## config.mk

```make
export PLATFORM = asap7
export DESIGN_NAME = dca_matrix_lsu_txn_sched
export DESIGN_NICKNAME = d
export VERILOG_FILES = /design/src/rtl/dca_matrix_lsu_txn_sched_pkg.sv /design/src/rtl/dca_txn_outstanding_cnt.sv /design/src/rtl/dca_matrix_lsu_txn_sched.sv
export SDC_FILE = /design/constraint.sdc
export NUM_CORES = 1
export LEC_CHECK = 0
export BUFFER_PORTS_ARGS = -buffer_cell BUFx2_ASAP7_75t_R
export CORE_UTILIZATION = 55
export CORNER = TC
export CTS_BUF_LIST = BUFx8_ASAP7_75t_R
export DETAILED_ROUTE_END_ITERATION = 10
export PLACE_DENSITY = 0.82
export SLEW_MARGIN = 20
export SYNTH_ARGS = -nofsm -noshare
export SYNTH_HDL_FRONTEND = slang
export SYNTH_SLANG_ARGS = --single-unit
```

## constraint.sdc

```tcl
# times in ps, capacitances in fF
create_clock -name clk -period 1275 [get_ports clk]
set_input_delay 255 -clock clk [delete_from_list [all_inputs] [get_ports clk]]
set_output_delay 255 -clock clk [all_outputs]
set_load 2 [all_outputs]
```

## src/rtl/dca_matrix_lsu_txn_sched_pkg.sv

```systemverilog
// dca_matrix_lsu_txn_sched_pkg: FSM states, descriptor widths and sizing helpers for the matrix store sequencer
package dca_matrix_lsu_txn_sched_pkg;
  typedef enum logic [1:0] {IDLE, CALC, ISSUE, DRAIN} sched_state_e;
  localparam int ALEN_W = 8;
  function automatic int ceil_div(input int a, input int b);
    return (a + b - 1) / b;
  endfunction
  function automatic int clog2(input int v);
    int r = 0;
    while ((1 << r) < v) r++;
    return r;
  endfunction
  function automatic int mat_dim(input int size_para);
    return 1 << size_para;
  endfunction
endpackage

```

## src/rtl/dca_txn_outstanding_cnt.sv

```systemverilog
// dca_txn_outstanding_cnt: saturating count of issued-but-unacknowledged bursts with limit/zero flags
module dca_txn_outstanding_cnt
  import dca_matrix_lsu_txn_sched_pkg::*;
#(
  parameter int MAX_OUTSTANDING = 4
) (
  input  logic clk,
  input  logic rst,
  input  logic inc,
  input  logic dec,
  output logic at_limit,
  output logic zero
);
  localparam int CW = clog2(MAX_OUTSTANDING + 1);
  logic [CW-1:0] cnt_q, cnt_d;
  logic up, dn;
  assign at_limit = cnt_q >= CW'(MAX_OUTSTANDING);
  assign zero = cnt_q == '0;
  assign up = inc && !at_limit;
  assign dn = dec && !zero;
  always_comb cnt_d = up == dn ? cnt_q : up ? cnt_q + 1'b1 : cnt_q - 1'b1;
  always_ff @(posedge clk or posedge rst)
    if (rst) cnt_q <= '0;
    else cnt_q <= cnt_d;
endmodule

```

## src/rtl/dca_matrix_lsu_txn_sched.sv

```systemverilog
// dca_matrix_lsu_txn_sched: walks a matrix store row by row and emits per-burst write descriptors
module dca_matrix_lsu_txn_sched
  import dca_matrix_lsu_txn_sched_pkg::*;
#(
  parameter int BW_AXI_ADDR      = 32,
  parameter int BW_AXI_DATA      = 32,
  parameter int BW_ELEMENT       = 32,
  parameter int MATRIX_SIZE_PARA = 4,
  parameter int MAX_BURST_LEN    = 16,
  parameter int MAX_OUTSTANDING  = 4
) (
  input  logic                        clk,
  input  logic                        rst,
  input  logic                        inst_valid,
  output logic                        inst_ready,
  input  logic [BW_AXI_ADDR-1:0]      inst_addr,
  input  logic [BW_AXI_ADDR-1:0]      inst_stride,
  input  logic [MATRIX_SIZE_PARA-1:0] inst_num_row_m1,
  input  logic [MATRIX_SIZE_PARA-1:0] inst_num_col_m1,
  output logic                        txn_valid,
  input  logic                        txn_ready,
  output logic [BW_AXI_ADDR+2:0]      txn_bitaddr,
  output logic [ALEN_W-1:0]           txn_alen,
  output logic                        txn_last,
  output logic                        txn_skip,
  input  logic                        wdone,
  output logic                        busy,
  output logic                        done,
  output logic                        err
);
  localparam int M = MATRIX_SIZE_PARA;
  localparam int BPB_SH = clog2(BW_AXI_DATA / 8);
  localparam int EPB = BW_AXI_DATA / BW_ELEMENT;
  localparam int EPB_SH = clog2(EPB);
  localparam int MAX_ROW_BEATS = ceil_div(mat_dim(M) * BW_ELEMENT, BW_AXI_DATA);
  localparam int BT_W = clog2((MAX_ROW_BEATS > MAX_BURST_LEN ? MAX_ROW_BEATS : MAX_BURST_LEN) + 1);
  localparam logic [BW_AXI_ADDR-1:0] ALIGN_MASK = BW_AXI_ADDR'((BW_AXI_DATA / 8) - 1);
  typedef logic [BW_AXI_ADDR-1:0] addr_t;
  typedef logic [BT_W-1:0] beats_t;
  sched_state_e state_q, state_d;
  addr_t addr_q, addr_d, stride_q, stride_d, row_ptr_q, row_ptr_d, burst_ptr_q, burst_ptr_d;
  logic [M-1:0] nrow_q, nrow_d, ncol_q, ncol_d, row_cnt_q, row_cnt_d;
  beats_t row_beats_q, row_beats_d, beats_left_q, beats_left_d, beats, rb;
  logic skip_q, skip_d, err_q, err_d, done_q, done_d;
  logic at_limit, cnt_zero, hs, in_issue, last_burst, mis;
  // element count per row rounded up to whole bus beats; widths are powers of two
  assign rb = beats_t'((int'(ncol_q) + EPB) >> EPB_SH);
  assign mis = ((addr_q | stride_q) & ALIGN_MASK) != '0;
  assign beats = beats_left_q > beats_t'(MAX_BURST_LEN) ? beats_t'(MAX_BURST_LEN) : beats_left_q;
  assign last_burst = row_cnt_q == nrow_q && beats_left_q == beats;
  assign in_issue = state_q == ISSUE;
  assign hs = txn_valid && txn_ready;
  assign inst_ready = state_q == IDLE;
  assign busy = !inst_ready;
  assign done = done_q;
  assign err = err_q;
  assign txn_valid = in_issue && !at_limit;
  assign txn_bitaddr = in_issue ? {burst_ptr_q, 3'b000} : '0;
  assign txn_alen = in_issue && !skip_q ? ALEN_W'(beats - 1'b1) : '0;
  assign txn_last = in_issue && (skip_q || last_burst);
  assign txn_skip = in_issue && skip_q;
  always_comb begin
    state_d = state_q;
    addr_d = addr_q;
    stride_d = stride_q;
    nrow_d = nrow_q;
    ncol_d = ncol_q;
    row_ptr_d = row_ptr_q;
    burst_ptr_d = burst_ptr_q;
    row_cnt_d = row_cnt_q;
    row_beats_d = row_beats_q;
    beats_left_d = beats_left_q;
    skip_d = skip_q;
    err_d = err_q;
    done_d = 1'b0;
    case (state_q)
      IDLE: if (inst_valid) begin
        state_d = CALC;
        addr_d = inst_addr;
        stride_d = inst_stride;
        nrow_d = inst_num_row_m1;
        ncol_d = inst_num_col_m1;
        err_d = 1'b0;
      end
      CALC: begin
        state_d = ISSUE;
        row_beats_d = rb;
        beats_left_d = rb;
        row_ptr_d = addr_q;
        burst_ptr_d = addr_q;
        row_cnt_d = '0;
        skip_d = mis;
        err_d = mis;
      end
      ISSUE: if (hs) begin
        if (skip_q || last_burst) state_d = DRAIN;
        else if (beats_left_q == beats) begin
          row_cnt_d = row_cnt_q + 1'b1;
          row_ptr_d = row_ptr_q + stride_q;
          burst_ptr_d = row_ptr_q + stride_q;
          beats_left_d = row_beats_q;
        end else begin
          burst_ptr_d = burst_ptr_q + (addr_t'(beats) << BPB_SH);
          beats_left_d = beats_left_q - beats;
        end
      end
      DRAIN: if (cnt_zero) begin
        state_d = IDLE;
        done_d = 1'b1;
      end
      default: state_d = IDLE;
    endcase
  end
  always_ff @(posedge clk or posedge rst)
    if (rst) begin
      state_q <= IDLE;
      addr_q <= '0;
      stride_q <= '0;
      nrow_q <= '0;
      ncol_q <= '0;
      row_ptr_q <= '0;
      burst_ptr_q <= '0;
      row_cnt_q <= '0;
      row_beats_q <= '0;
      beats_left_q <= '0;
      skip_q <= 1'b0;
      err_q <= 1'b0;
      done_q <= 1'b0;
    end else begin
      state_q <= state_d;
      addr_q <= addr_d;
      stride_q <= stride_d;
      nrow_q <= nrow_d;
      ncol_q <= ncol_d;
      row_ptr_q <= row_ptr_d;
      burst_ptr_q <= burst_ptr_d;
      row_cnt_q <= row_cnt_d;
      row_beats_q <= row_beats_d;
      beats_left_q <= beats_left_d;
      skip_q <= skip_d;
      err_q <= err_d;
      done_q <= done_d;
    end
  // skip descriptors carry no data, so they never wait for a completion
  dca_txn_outstanding_cnt #(.MAX_OUTSTANDING(MAX_OUTSTANDING)) u_cnt (
    .clk(clk),
    .rst(rst),
    .inc(hs && !skip_q),
    .dec(wdone),
    .at_limit(at_limit),
    .zero(cnt_zero)
  );
endmodule
```

======== Word level (Yosys, flattened, before mapping) ========
Index checks and enable logic that the tools add are counted.
operators by class
  add/subtract/negate cells ............... 8
  magnitude comparators ................... 2
  equality and inequality tests ........... 12
  mux-type cells .......................... 29
  bitwise operators ....................... 1
  reductions and logical operators ........ 24
operators with widths
  kind                   number
  $mux W32               6
  $pmux W32 S2           2
  $mux W35               1
  $add A32 B32 Y32       1
  $add A32 B7 Y32        1
  $reduce_bool A32 Y1    1
  $mux W5                4
  $mux W4                3
  $pmux W5 S2            1
  $logic_and A1 B1 Y1    9
  $mux W2                4
  $mux W8                1
  $pmux W2 S4            1
  $pmux W4 S2            1
  $reduce_and A4 Y1      2
  $ne A2 B1 Y1 const B   3
  $ne A2 B2 Y1 const B   3
  $sub A5 B1 Y6 const B  1
  $add A4 B1 Y5 const B  1
  $eq A5 B5 Y1           1
  $gt A5 B5 Y1 const B   1
  $sub A5 B5 Y5          1
  $add A4 B1 Y4 const B  1
  $eq A2 B2 Y1 const B   2
  other kinds (17)       24
word-level totals
  register bits after elaboration ......... 158
  input bits .............................. 77
  output and inout port bits .............. 50

======== Longest topological paths before layout ========
Gate-level depths: netlist (run 1).
  depth after elaboration ................. 8
  depth in mapped cells ................... 12
  depth with buffers taken out ............ 11

======== Hierarchy ========
From an unflattened synthesis (run 1), not the netlist that was laid out.
unflattened totals
  cells, all modules ...................... 1187
  area total of the unflattened synthesis .. 164.608 um^2
by module, submodules not included
  module                    times used  cells each  area an instance (um^2)  sequential area each (um^2)
  dca_matrix_lsu_txn_sched  1           1155        160.832                  58.757
  dca_txn_outstanding_cnt   1           32          3.776                    1.137

======== Worst setup path before layout (run 1) ========
Ideal clock, no wire load.
  path type ............................... reg2out
  start point ............................. register state_q[1]
  end point ............................... output txn_alen[6]
  arrival time ............................ 316.1 ps
  required time ........................... 1020.0 ps
  setup slack ............................. 703.9 ps
  cell stages (with the launch flop) ...... 9
  path through ............................ DFFASRHQNx1 -> BUFx2 -> INVx1 -> AND2x2 -> BUFx2 -> BUFx2 -> BUFx2 -> AND4x1 -> BUFx2
between the ends
  longest elaborated chain between the ends .. 3
RTL lines
  element                 RTL line                         RTL
  from (decl)             dca_matrix_lsu_txn_sched.sv:40   sched_state_e state_q, state_d;
  from (signal assigned)  dca_matrix_lsu_txn_sched.sv:130  state_q <= state_d;
  $eq A2 B2 Y1            dca_matrix_lsu_txn_sched.sv:51   assign in_issue = state_q == ISSUE;
  $logic_and A1 B1 Y1     dca_matrix_lsu_txn_sched.sv:59   assign txn_alen = in_issue && !skip_q ? ALEN_W'(beats - 1'b1) : '0;
  $mux W8                 dca_matrix_lsu_txn_sched.sv:59
  to (decl)               dca_matrix_lsu_txn_sched.sv:23   output logic [ALEN_W-1:0] txn_alen,
Every way passes these cells.

======== Worst setup path after layout (run 1) ========
  start point ............................. register state_q[1]
  end point ............................... output txn_bitaddr[33]
between the ends
  longest elaborated chain between the ends .. 2
RTL lines
  element       RTL line                        RTL
  $eq A2 B2 Y1  dca_matrix_lsu_txn_sched.sv:51
  $mux W35      dca_matrix_lsu_txn_sched.sv:58  assign txn_bitaddr = in_issue ? {burst_ptr_q, 3'b000} : '0;
  to (decl)     dca_matrix_lsu_txn_sched.sv:22  output logic [BW_AXI_ADDR+2:0] txn_bitaddr,
Every way passes these cells.

==> results of run 1 <==
-- cell usage after synthesis, types with 5 or more instances --
cell	number	area (um2)
INVx1	49	2.143
AOI22x1	7	1.021
OR4x1	12	1.225
XNOR2x2	41	6.576
AO21x1	61	5.336
MAJx2	27	3.543
AO32x1	9	1.050
AO221x1	5	0.7290
AND3x1	23	2.012
AO211x2	5	1.166
AO22x1	9	1.181
BUFx2	69	5.030
OA21x2	140	14.29
AND4x1	9	0.9185
XOR2x2	45	7.217
NOR2x1	54	4.724
OAI22x1	7	1.021
AOI21x1	31	3.616
AND2x2	50	4.374
OA22x2	9	1.312
OAI21x1	25	2.916
NAND2x1	115	10.06
AOI211x1	9	1.575
OR5x1	6	0.6998
OR2x2	41	3.587
DFFASRHQNx1	158	59.89
OA211x2	26	3.033
OR3x1	27	2.362
-- sequential cells by signal, indices dropped and copies added (netlist names) --
signal,count
row_cnt_q,4
ncol_q,4
err,1
u_cnt.cnt_q,3
addr_q,32
row_beats_q,5
row_ptr_q,32
nrow_q,4
done,1
state_q,2
beats_left_q,5
skip_q,1
stride_q,32
burst_ptr_q,32
-- final timing paths --
kind                                   end  slack [ps]  cells after the start
max in group asynchronous     stride_q[22]         920                      3
setup reg to reg           burst_ptr_q[12]         672                     10
hold / removal              row_beats_q[4]          56                      1
min in group asynchronous      stride_q[1]         206                      2
setup / recovery           txn_bitaddr[33]         518                      5
hold reg to reg             row_beats_q[4]          56                      1
-- layout make-up --
cell class | instances | share of cell area [%]
multi-input combinational | 810 | 50.05
sequential | 158 | 33.86
timing repair buffer | 129 | 5.464
tie | 161 | 3.981
tap | 124 | 2.044
clock inverter | 15 | 1.689
clock buffer | 17 | 1.681
inverter | 49 | 1.236
-- per-stage QoR --
stage,utilization (%),setup WS (ps)
after CTS,62.93,530.5
after detailed placement,60.81,607.3
after global routing,62.93,502.5
final,62.93,517.9
after floorplan,-,590.7
after global placement,60.81,618.7
-- power breakdown --
| group | switching [uW] | internal [uW] | total [uW] |
|---|---|---|---|
| sequential | 109 | 252 | 361 |
| clock | 67.4 | 53.7 | 121 |
| combinational | 302 | 369 | 671 |
| total | 478 | 674 | 1150 |
-- kinds of logic (layout without fill, tap and decap cells) --
kind of cell	count (synthesis)	in the layout
fa+ha+maj	29	29
other cells	2	161
xor+xnor	86	86
flops	158	158
simple gates	343	343
buf+inv	121	210
compound gates	352	352
-- layer usage --
metal | up-vias | share of wire [%] | wire length [um] | GRT usage (%)
M5 | 0 | 2.8 | 95 | 2.633
M6 | 0 | 0 | 0 | 0
M7 | - | 0 | 0 | 0
M4 | 96 | 11 | 359 | 2.452
M3 | 772 | 51 | 1714 | 23.50
M2 | 6159 | 35 | 1172 | 27.00
M1 | 4082 | - | - | -
-- cells in the final DEF (no fill, tap or decap), types with 4 or more instances in the layout --
master,instances
DFFASRHQNx1,158
TIEHIx1,158
OA21x2,140
BUFx2,123
NAND2x1,115
AO21x1,61
NOR2x1,54
AND2x2,50
INVx1,48
XOR2x2,45
OR2x2,41
XNOR2x2,41
AOI21x1,31
MAJx2,27
OR3x1,27
OA211x2,26
OAI21x1,25
AND3x1,23
BUFx8,17
OR4x1,12
AND4x1,9
AO22x1,9
OA22x2,9
AOI211x1,9
AO32x1,9
OAI22x1,7
AOI22x1,7
OR5x1,6
AO211x2,5
AO221x1,5
CKINVDCx5p33,5
INVx6,4
BUFx3,4
==> impl_metrics.json, run 1 <==
{
  "syn_to_final_growth_pct": 13.35,
  "critPathArrivalTime_ps": 502,
  "htree_levels": 4,
  "start_util_pct": 55.52,
  "power.density_mw_per_mm2": 6515,
  "critPathLaunchType": "flop",
  "place_congestion": 0.5876,
  "tightest_slew_ps": 227.4,
  "status": "finished, final reports clean",
  "die_w_um": 18.85,
  "ant_nets": 0,
  "fmaxAchievable_mhz": 1321,
  "via_per_inst": 7.593,
  "cts-hold-fix-buffers": 0,
  "drc_errors": 0,
  "cts_made_buffers": 17,
  "relSlewSlack_pct": 28.93,
  "slowest_stage": "NAND2x1",
  "drt_iter0_drc": 255,
  "die-area_um2": 355.1,
  "cp_max_fo": 47,
  "port_buffers": 123,
  "ys.warnings.count": 1,
  "period_minus_slack_ps": 757.1,
  "critPathLaunch": "state_q[1]",
  "vias": 11110,
  "crit_required_ps": 1020,
  "first_global_vias": 10040,
  "cts_resized": 0,
  "syn_inst": 1091,
  "clk_pin_slew_ps": 22,
  "wl_per_cell_um": 2.284,
  "synth_ff_type": "DFFASRHQNx1",
  "register_area_um2": 59.89,
  "crit_family": "buffers and inverters",
  "synthArstFlopShare_pct": 100.0,
  "min_from": "row_beats_q[4]",
  "critPathBufInv": 3,
  "synth-seq-area-share_pct": 38.37,
  "cts.sinks": 158,
  "synth_compound_area_share_pct": 25.65,
  "synth_xor_xnor_area_share_pct": 8.837,
  "antenna_cells": 0,
  "path_class": "flop to primary output",
  "grt_max_degree": 141,
  "path_cells": "INVx1 -> NAND2x1 -> BUFx3 -> NOR2x1 -> BUFx2",
  "max_cap_viol_count": 0,
  "total_power_uw": 1153,
  "multiInputGateArea_um2": 88.54,
  "finClkSkew_ps": 7.094,
  "io_pins": 127,
  "grt_pass1_wl_um": 5251,
  "maxSlewViolCount": 0,
  "synth_comb_area_leader": "compound AO/OA/AOI/OAI gates",
  "design_area_um2": 176.9,
  "clock_latency_ps": 68,
  "die_h_um": 18.85,
  "dp_hpwl_um": 2442,
  "cts_tree": "built",
  "ys_seq_elements": 158,
  "routed_wl_um": 3342,
  "clockBufferDepth": 2,
  "whs_ps": 55.91,
  "worstHoldPathType": "flop to flop",
  "avgSynthCellArea_um2": 0.1431,
  "grt.total_usage_pct": 11.40,
  "r2r-start": "state_q[1]",
  "firstDrtPassIters": 6,
  "fillCellCount": 1488,
  "nNetsFinal": 1405,
  "leakage_uw": 0.1238,
  "ir_drop_mv": 1.997,
  "final-setup-viol-count": 0,
  "dp_cells": 1431,
  "min_period_over_period_pct": 59.38,
  "instances_no_fill": 1463,
  "hold_violations": 0,
  "dpl_cell_area_um2": 171.0,
  "cts_setup_buffers": 0,
  "rsz0062_at_grt": "false",
  "synth_cell_types": 43,
  "num_rows": 62,
  "slowest_delay_ps": 108,
  "synth_simple_gate_area_share_pct": 19.71,
  "cts_root_buf": "BUFx8",
  "crit_path_end_kind": "primary output",
  "synth_area_um2": 156.1,
  "synth_fa_ha_area_share_pct": 2.532,
  "final.setup.tns_ps": 0,
  "core_um2": 281.1,
  "grt_overflow": 0,
  "drive_gt1_share_pct": 41.52
}
(Power assumes the default switching activity.)
==> run 2, diff against run 1 <==
--- a/config.mk
+++ b/config.mk
@@ -5,12 +5,13 @@
 export SDC_FILE = /design/constraint.sdc
 export NUM_CORES = 1
 export LEC_CHECK = 0
+export ABC_AREA = 1
 export BUFFER_PORTS_ARGS = -buffer_cell BUFx2_ASAP7_75t_R
 export CORE_UTILIZATION = 55
 export CORNER = TC
 export CTS_BUF_LIST = BUFx8_ASAP7_75t_R
 export DETAILED_ROUTE_END_ITERATION = 10
-export PLACE_DENSITY = 0.82
+export PLACE_DENSITY = 0.81
 export SLEW_MARGIN = 20
 export SYNTH_ARGS = -nofsm -noshare
 export SYNTH_HDL_FRONTEND = slang
==> constraint.sdc (replaced) <==
# times in ps, capacitances in fF
create_clock -name clk -period 735 [get_ports clk]
set_input_delay 147 -clock clk [delete_from_list [all_inputs] [get_ports clk]]
set_output_delay 147 -clock clk [all_outputs]
set_load 2 [all_outputs]
==> run 2 against run 1 <==
  * Worst hold slack better by 2.4 ps
  * Synthesized cell count is 30% higher
  * Final cell count up 24%
  * Clock-buffer cell count increased by 1
  * Sequential share of layout area shrank 4.1 points
  * Sequential cell count unchanged
  * Via count grew 19%
  * Core utilization down 0.26 points
  * Die area is 13% higher
  * Wire length rose by 20%
  * Register-to-register slack got worse by 460 ps
  * Global-route usage up 0.71 points
==> impl_metrics.json, run 2 <==
{
  "status": "finished, final reports clean",
  "mostFrequentLayoutCells": "NOR2x1, DFFASRHQNx1, TIEHIx1",
  "fmaxAchievable_mhz": 1914,
  "grt.total_usage_pct": 12.10,
  "wl_m4_um": 424,
  "synth_compound_area_share_pct": 23.94,
  "instances_no_fill": 1807,
  "final.setup.tns_ps": 0,
  "cts.sinks": 158,
  "core_um2": 321.4,
  "grt_max_degree": 88,
  "die-area_um2": 402.7,
  "cts_setup_buffers": 0,
  "cp_num_cells": 6,
  "ys_seq_elements": 158,
  "synthArstFlopShare_pct": 100.0,
  "slowest_stage": "NOR2x1",
  "wl_per_cell_um": 2.216,
  "worstHoldPathType": "flop to flop",
  "htree_levels": 4,
  "firstDrtPassIters": 4,
  "maxSlewViolCount": 0,
  "clk_pin_slew_ps": 19,
  "start_util_pct": 55.87,
  "clockBufferDepth": 2,
  "avgSynthCellArea_um2": 0.1265,
  "crit_family": "simple AND/OR/NAND/NOR gates",
  "critPathLaunchType": "flop",
  "crit_path_end_kind": "flop",
  "cts_tree": "built",
  "hold_violations": 0,
  "final-setup-viol-count": 0,
  "synth_simple_gate_area_share_pct": 29.12,
  "dp_hpwl_um": 3109,
  "dr_wl_m3_um": 2095,
  "ys.warnings.count": 1,
  "num_rows": 66,
  "cp_max_fo": 32,
  "dp_cells": 1773,
  "drc_errors": 0,
  "critPathLaunch": "beats_left_q[4]",
  "slowest_delay_ps": 123,
  "max_cap_viol_count": 0,
  "place_congestion": 0.6251,
  "synth_fa_ha_area_share_pct": 0.2273,
  "crit_path_end": "burst_ptr_q[12]",
  "nNetsFinal": 1741,
  "vias": 13230,
  "ant_nets": 0,
  "r2r_slack_ps": 213,
  "synth_xor_xnor_area_share_pct": 6.699,
  "synth_cell_types": 39,
  "critPathArrivalTime_ps": 570,
  "grt_pass1_wl_um": 6272,
  "cpMostUsedCell": "NOR2x1",
  "crit_required_ps": 782,
  "rsz0062_at_grt": "false",
  "io_pins": 127,
  "synth-seq-area-share_pct": 33.35,
  "path_cells": "AO21x1 -> NOR2x1 -> NOR2x2 -> BUFx3 -> OA211x2 -> NOR2x1",
  "worst_r2r_path_depth": 6,
  "yosys-top-cells-count": "NOR2x1, DFFASRHQNx1, NAND2x1, INVx1, AO21x1",
  "critPathBufInv": 1,
  "min_period_over_period_pct": 71.07,
  "synth_ff_type": "DFFASRHQNx1",
  "port_buffers": 123,
  "layout_commonest_cell": "NOR2x1",
  "r2r-end": "burst_ptr_q[12]",
  "period_minus_slack_ps": 522.4,
  "cts-hold-fix-buffers": 0,
  "first_global_vias": 11970,
  "syn_to_final_growth_pct": 12.17,
  "cts_made_buffers": 17,
  "ys_top_cells_by_area": "DFFASRHQNx1, NOR2x1, NAND2x1, OAI21x1, AOI21x1",
  "drt_iter0_drc": 211,
  "via_per_inst": 7.321,
  "r2r-start": "beats_left_q[4]",
  "routed_wl_um": 4005,
  "wl_m2_um": 1371,
  "cts_root_buf": "BUFx8",
  "synth_comb_area_leader": "simple AND/OR/NAND/NOR gates",
  "drive_gt1_share_pct": 21.55,
  "finClkSkew_ps": 6.262,
  "die_h_um": 20.07,
  "clock_latency_ps": 68,
  "relSlewSlack_pct": 36.21,
  "antenna_cells": 0,
  "cts_resized": 0,
  "grt_overflow": 0,
  "die_w_um": 20.07,
  "synth.most_common_cell": "NOR2x1",
  "synth_area_um2": 179.6,
  "syn_inst": 1419,
  "path_class": "flop to flop",
  "yosys.area.top_type": "DFFASRHQNx1",
  "tightest_slew_ps": 204.1,
  "synth_top_area_share_pct": 33.35
}
## run 2: area by class of cell
| type | instances | area (um2) |
|---|---|---|
| Fill cell | 1677 | 120.0 |
| Sequential cell | 158 | 59.89 |
| Tie cell | 161 | 7.042 |
| Clock inverter | 14 | 2.581 |
| Multi-Input combinational cell | 1047 | 107.7 |
| Clock buffer | 18 | 3.149 |
| Tap cell | 132 | 3.849 |
| Inverter | 142 | 6.357 |
| Timing Repair Buffer | 135 | 10.83 |
## run 2: worst min-delay path by stage
stage / start / endpoint / slack, ps / cells after the start
2_1_floorplan: burst_ptr_q[2] / burst_ptr_q[2] / 55 / 1
3_3_place_gp: burst_ptr_q[2] / burst_ptr_q[2] / 57 / 1
3_5_place_dp: burst_ptr_q[1] / burst_ptr_q[1] / 59 / 1
4_1_cts: burst_ptr_q[1] / burst_ptr_q[1] / 59 / 1
5_1_grt: burst_ptr_q[1] / burst_ptr_q[1] / 61 / 1
6_report: burst_ptr_q[1] / burst_ptr_q[1] / 58 / 1
## run 2: cells by family after synthesis
logic type,Yosys count
compound gates,398
xor+xnor,75
buf+inv,212
fa+ha+maj,2
other cells,2
flops,158
simple gates,572
## run 2: per-stage QoR
stage	worst slack [ps]	util (%)	hold WS (ps)	cell area, um2
floorplan	158.7	-	54.84	186.5
global placement	225.8	60.62	57.38	194.8
detailed placement	215.0	60.62	58.78	194.8
CTS	215.0	62.40	58.56	200.5
global route	195.1	62.67	60.71	201.4
finish	212.6	62.67	58.33	201.4
## run 2: worst register-to-register path: cells and delay by family, from the launching register on
kind / cells / stage delay [ps]
flip-flops: 1 / 100
buffers and inverters: 1 / 61
AND/OR/NAND/NOR: 3 / 182
AO/OA/AOI/OAI: 2 / 160
## run 2: per-layer routing
layer	part of all wire, %	global-route usage [%]	vias up
M6	0	0	0
M2	34	27.93	7260
M7	0	0	-
M4	11	2.174	109
M5	2.8	2.759	0
M1	-	-	4930
M3	52	25.91	930
Power of run 2 is not shown: default switching activity piles up to over one toggle a cycle in this logic, so the estimate is an artifact.
==> run 3, diff against run 2 <==
==> constraint.sdc (replaced) <==
# times in ps, capacitances in fF
create_clock -name clk -period 520 [get_ports clk]
set_input_delay 104 -clock clk [delete_from_list [all_inputs] [get_ports clk]]
set_output_delay 104 -clock clk [all_outputs]
set_load 2 [all_outputs]
==> run 3 against run 2 <==
  * Worst hold slack worse by 2.8 ps
  * Worst setup slack worse by 190 ps
  * Wire length up 1.4%
  * Via count down 0.85%
  * Highest routed layer unchanged
  * Core utilization down 0.26 points
  * Sequential cell count unchanged
  * First-iteration DRC count up 59%
  * Final cell count up 0.22%
  * Global-route usage up 0.22 points
  * Non-clock buffer count up 4
  * Register-to-register slack worse by 140 ps
  * Critical endpoint is now txn_last
  * Largest cell class unchanged
==> impl_metrics.json, run 3 (synthesized netlist as in run 2, its figures left out) <==
{
  "status": "finished, final reports clean",
  "antenna_cells": 0,
  "nNetsFinal": 1745,
  "final.setup.tns_ps": 0,
  "final-setup-viol-count": 0,
  "maxSlewViolCount": 0,
  "min_period_over_period_pct": 95.15,
  "place_congestion": 0.5957,
  "grt.total_usage_pct": 12.33,
  "critPathLaunchType": "flop",
  "firstDrtPassIters": 4,
  "utilization_pct": 62.41,
  "grt_overflow": 0,
  "cpMostUsedCell": "NOR2x1",
  "grt_max_degree": 59,
  "relSlewSlack_pct": 36.66,
  "critPathArrivalTime_ps": 391,
  "rsz0062_at_grt": "false",
  "cts.sinks": 158,
  "cp_max_fo": 21,
  "hold_violations": 0,
  "via_per_inst": 7.243,
  "num_rows": 66,
  "fmaxAchievable_mhz": 2021,
  "cts_tree": "built",
  "wl_per_cell_um": 2.243,
  "worstHoldPathType": "input port to flop",
  "clk_pin_slew_ps": 19,
  "grt_pass1_wl_um": 6366,
  "drc_errors": 0,
  "cts_root_buf": "BUFx8",
  "mostFrequentLayoutCells": "NOR2x1, DFFASRHQNx1, TIEHIx1",
  "fillCellCount": 1806,
  "path_class": "flop to primary output",
  "drive_gt1_share_pct": 21.68,
  "cts_setup_buffers": 0,
  "ant_nets": 0,
  "first_global_vias": 12250,
  "finClkSkew_ps": 5.538,
  "core_um2": 321.4,
  "die_w_um": 20.07,
  "crit_required_ps": 416,
  "vias": 13120,
  "max_cap_viol_count": 0,
  "cts_made_buffers": 17,
  "htree_levels": 4,
  "path_cells": "INVx1 -> NOR2x1 -> INVx3 -> BUFx3 -> NOR2x1 -> BUFx2",
  "crit_path_end_kind": "primary output",
  "clockBufferDepth": 2,
  "register_area_um2": 59.89,
  "cts_resized": 0,
  "syn_to_final_growth_pct": 11.71,
  "slowest_delay_ps": 97,
  "dp_hpwl_um": 3197,
  "clock_latency_ps": 67,
  "cts-hold-fix-buffers": 0,
  "port_buffers": 123,
  "slowest_stage": "DFFASRHQNx1",
  "multiInputGateArea_um2": 107.7,
  "die-area_um2": 402.7,
  "tightest_slew_ps": 202.7,
  "period_minus_slack_ps": 494.8,
  "drt_iter0_drc": 336,
  "routed_wl_um": 4062,
  "io_pins": 127,
  "die_h_um": 20.07,
  "start_util_pct": 55.87,
  "layout_commonest_cell": "NOR2x1"
}
==> run 3: metrics by stage <==
stage | hold WS [ps] | instance area (um2) | setup slack (ps) | cells
detailed placement | 60.43 | 195.5 | 80.12 | 1779
floorplan | 54.84 | 186.5 | 160.8 | 1578
global route | 51.31 | 200.6 | 7.187 | 1811
finish | 55.56 | 200.6 | 25.20 | 1811
global placement | 62.15 | 195.5 | 87.87 | 1779
CTS | 53.06 | 200.6 | 22.85 | 1811
==> run 3: cell type report <==
type | count | area share, %
Inverter | 142 | 3.169
Tie cell | 161 | 3.511
Clock buffer | 18 | 1.570
Clock inverter | 14 | 0.9885
Tap cell | 132 | 1.919
Timing Repair Buffer | 139 | 5.284
Multi-Input combinational cell | 1047 | 53.70
Sequential cell | 158 | 29.86
==> run 3: final timing paths <==
kind / start / end / slack (ps) / cells after the start
max: state_q[0] / txn_last / 25 / 6
min: inst_addr[6] / addr_q[6] / 56 / 2
max reg2reg: beats_left_q[4] / burst_ptr_q[18] / 70 / 11
min reg2reg: burst_ptr_q[2] / burst_ptr_q[2] / 63 / 1
max in group asynchronous: rst / addr_q[23] / 326 / 3
min in group asynchronous: rst / stride_q[7] / 64 / 2
==> run 3: routing by layer <==
layer  wire (um)  share of wire (%)  vias to the layer above  GRT usage, %
M2          1360                 33                     7142         27.75
M3          2137                 53                      921         26.89
M1             -                  -                     4938             -
M5            98                2.4                        0         2.539
M6             0                  0                        0             0
M4           464                 11                      116         2.588
M7             0                  0                        -             0
==> run 3: worst max-delay path, delay by kind of cell (launching register included) <==
family / cells / cell delay, ps
buffers and inverters: 4 / 165
flip-flops: 1 / 97
AND/OR/NAND/NOR: 2 / 56
Power of run 3 is left out for the same reason.
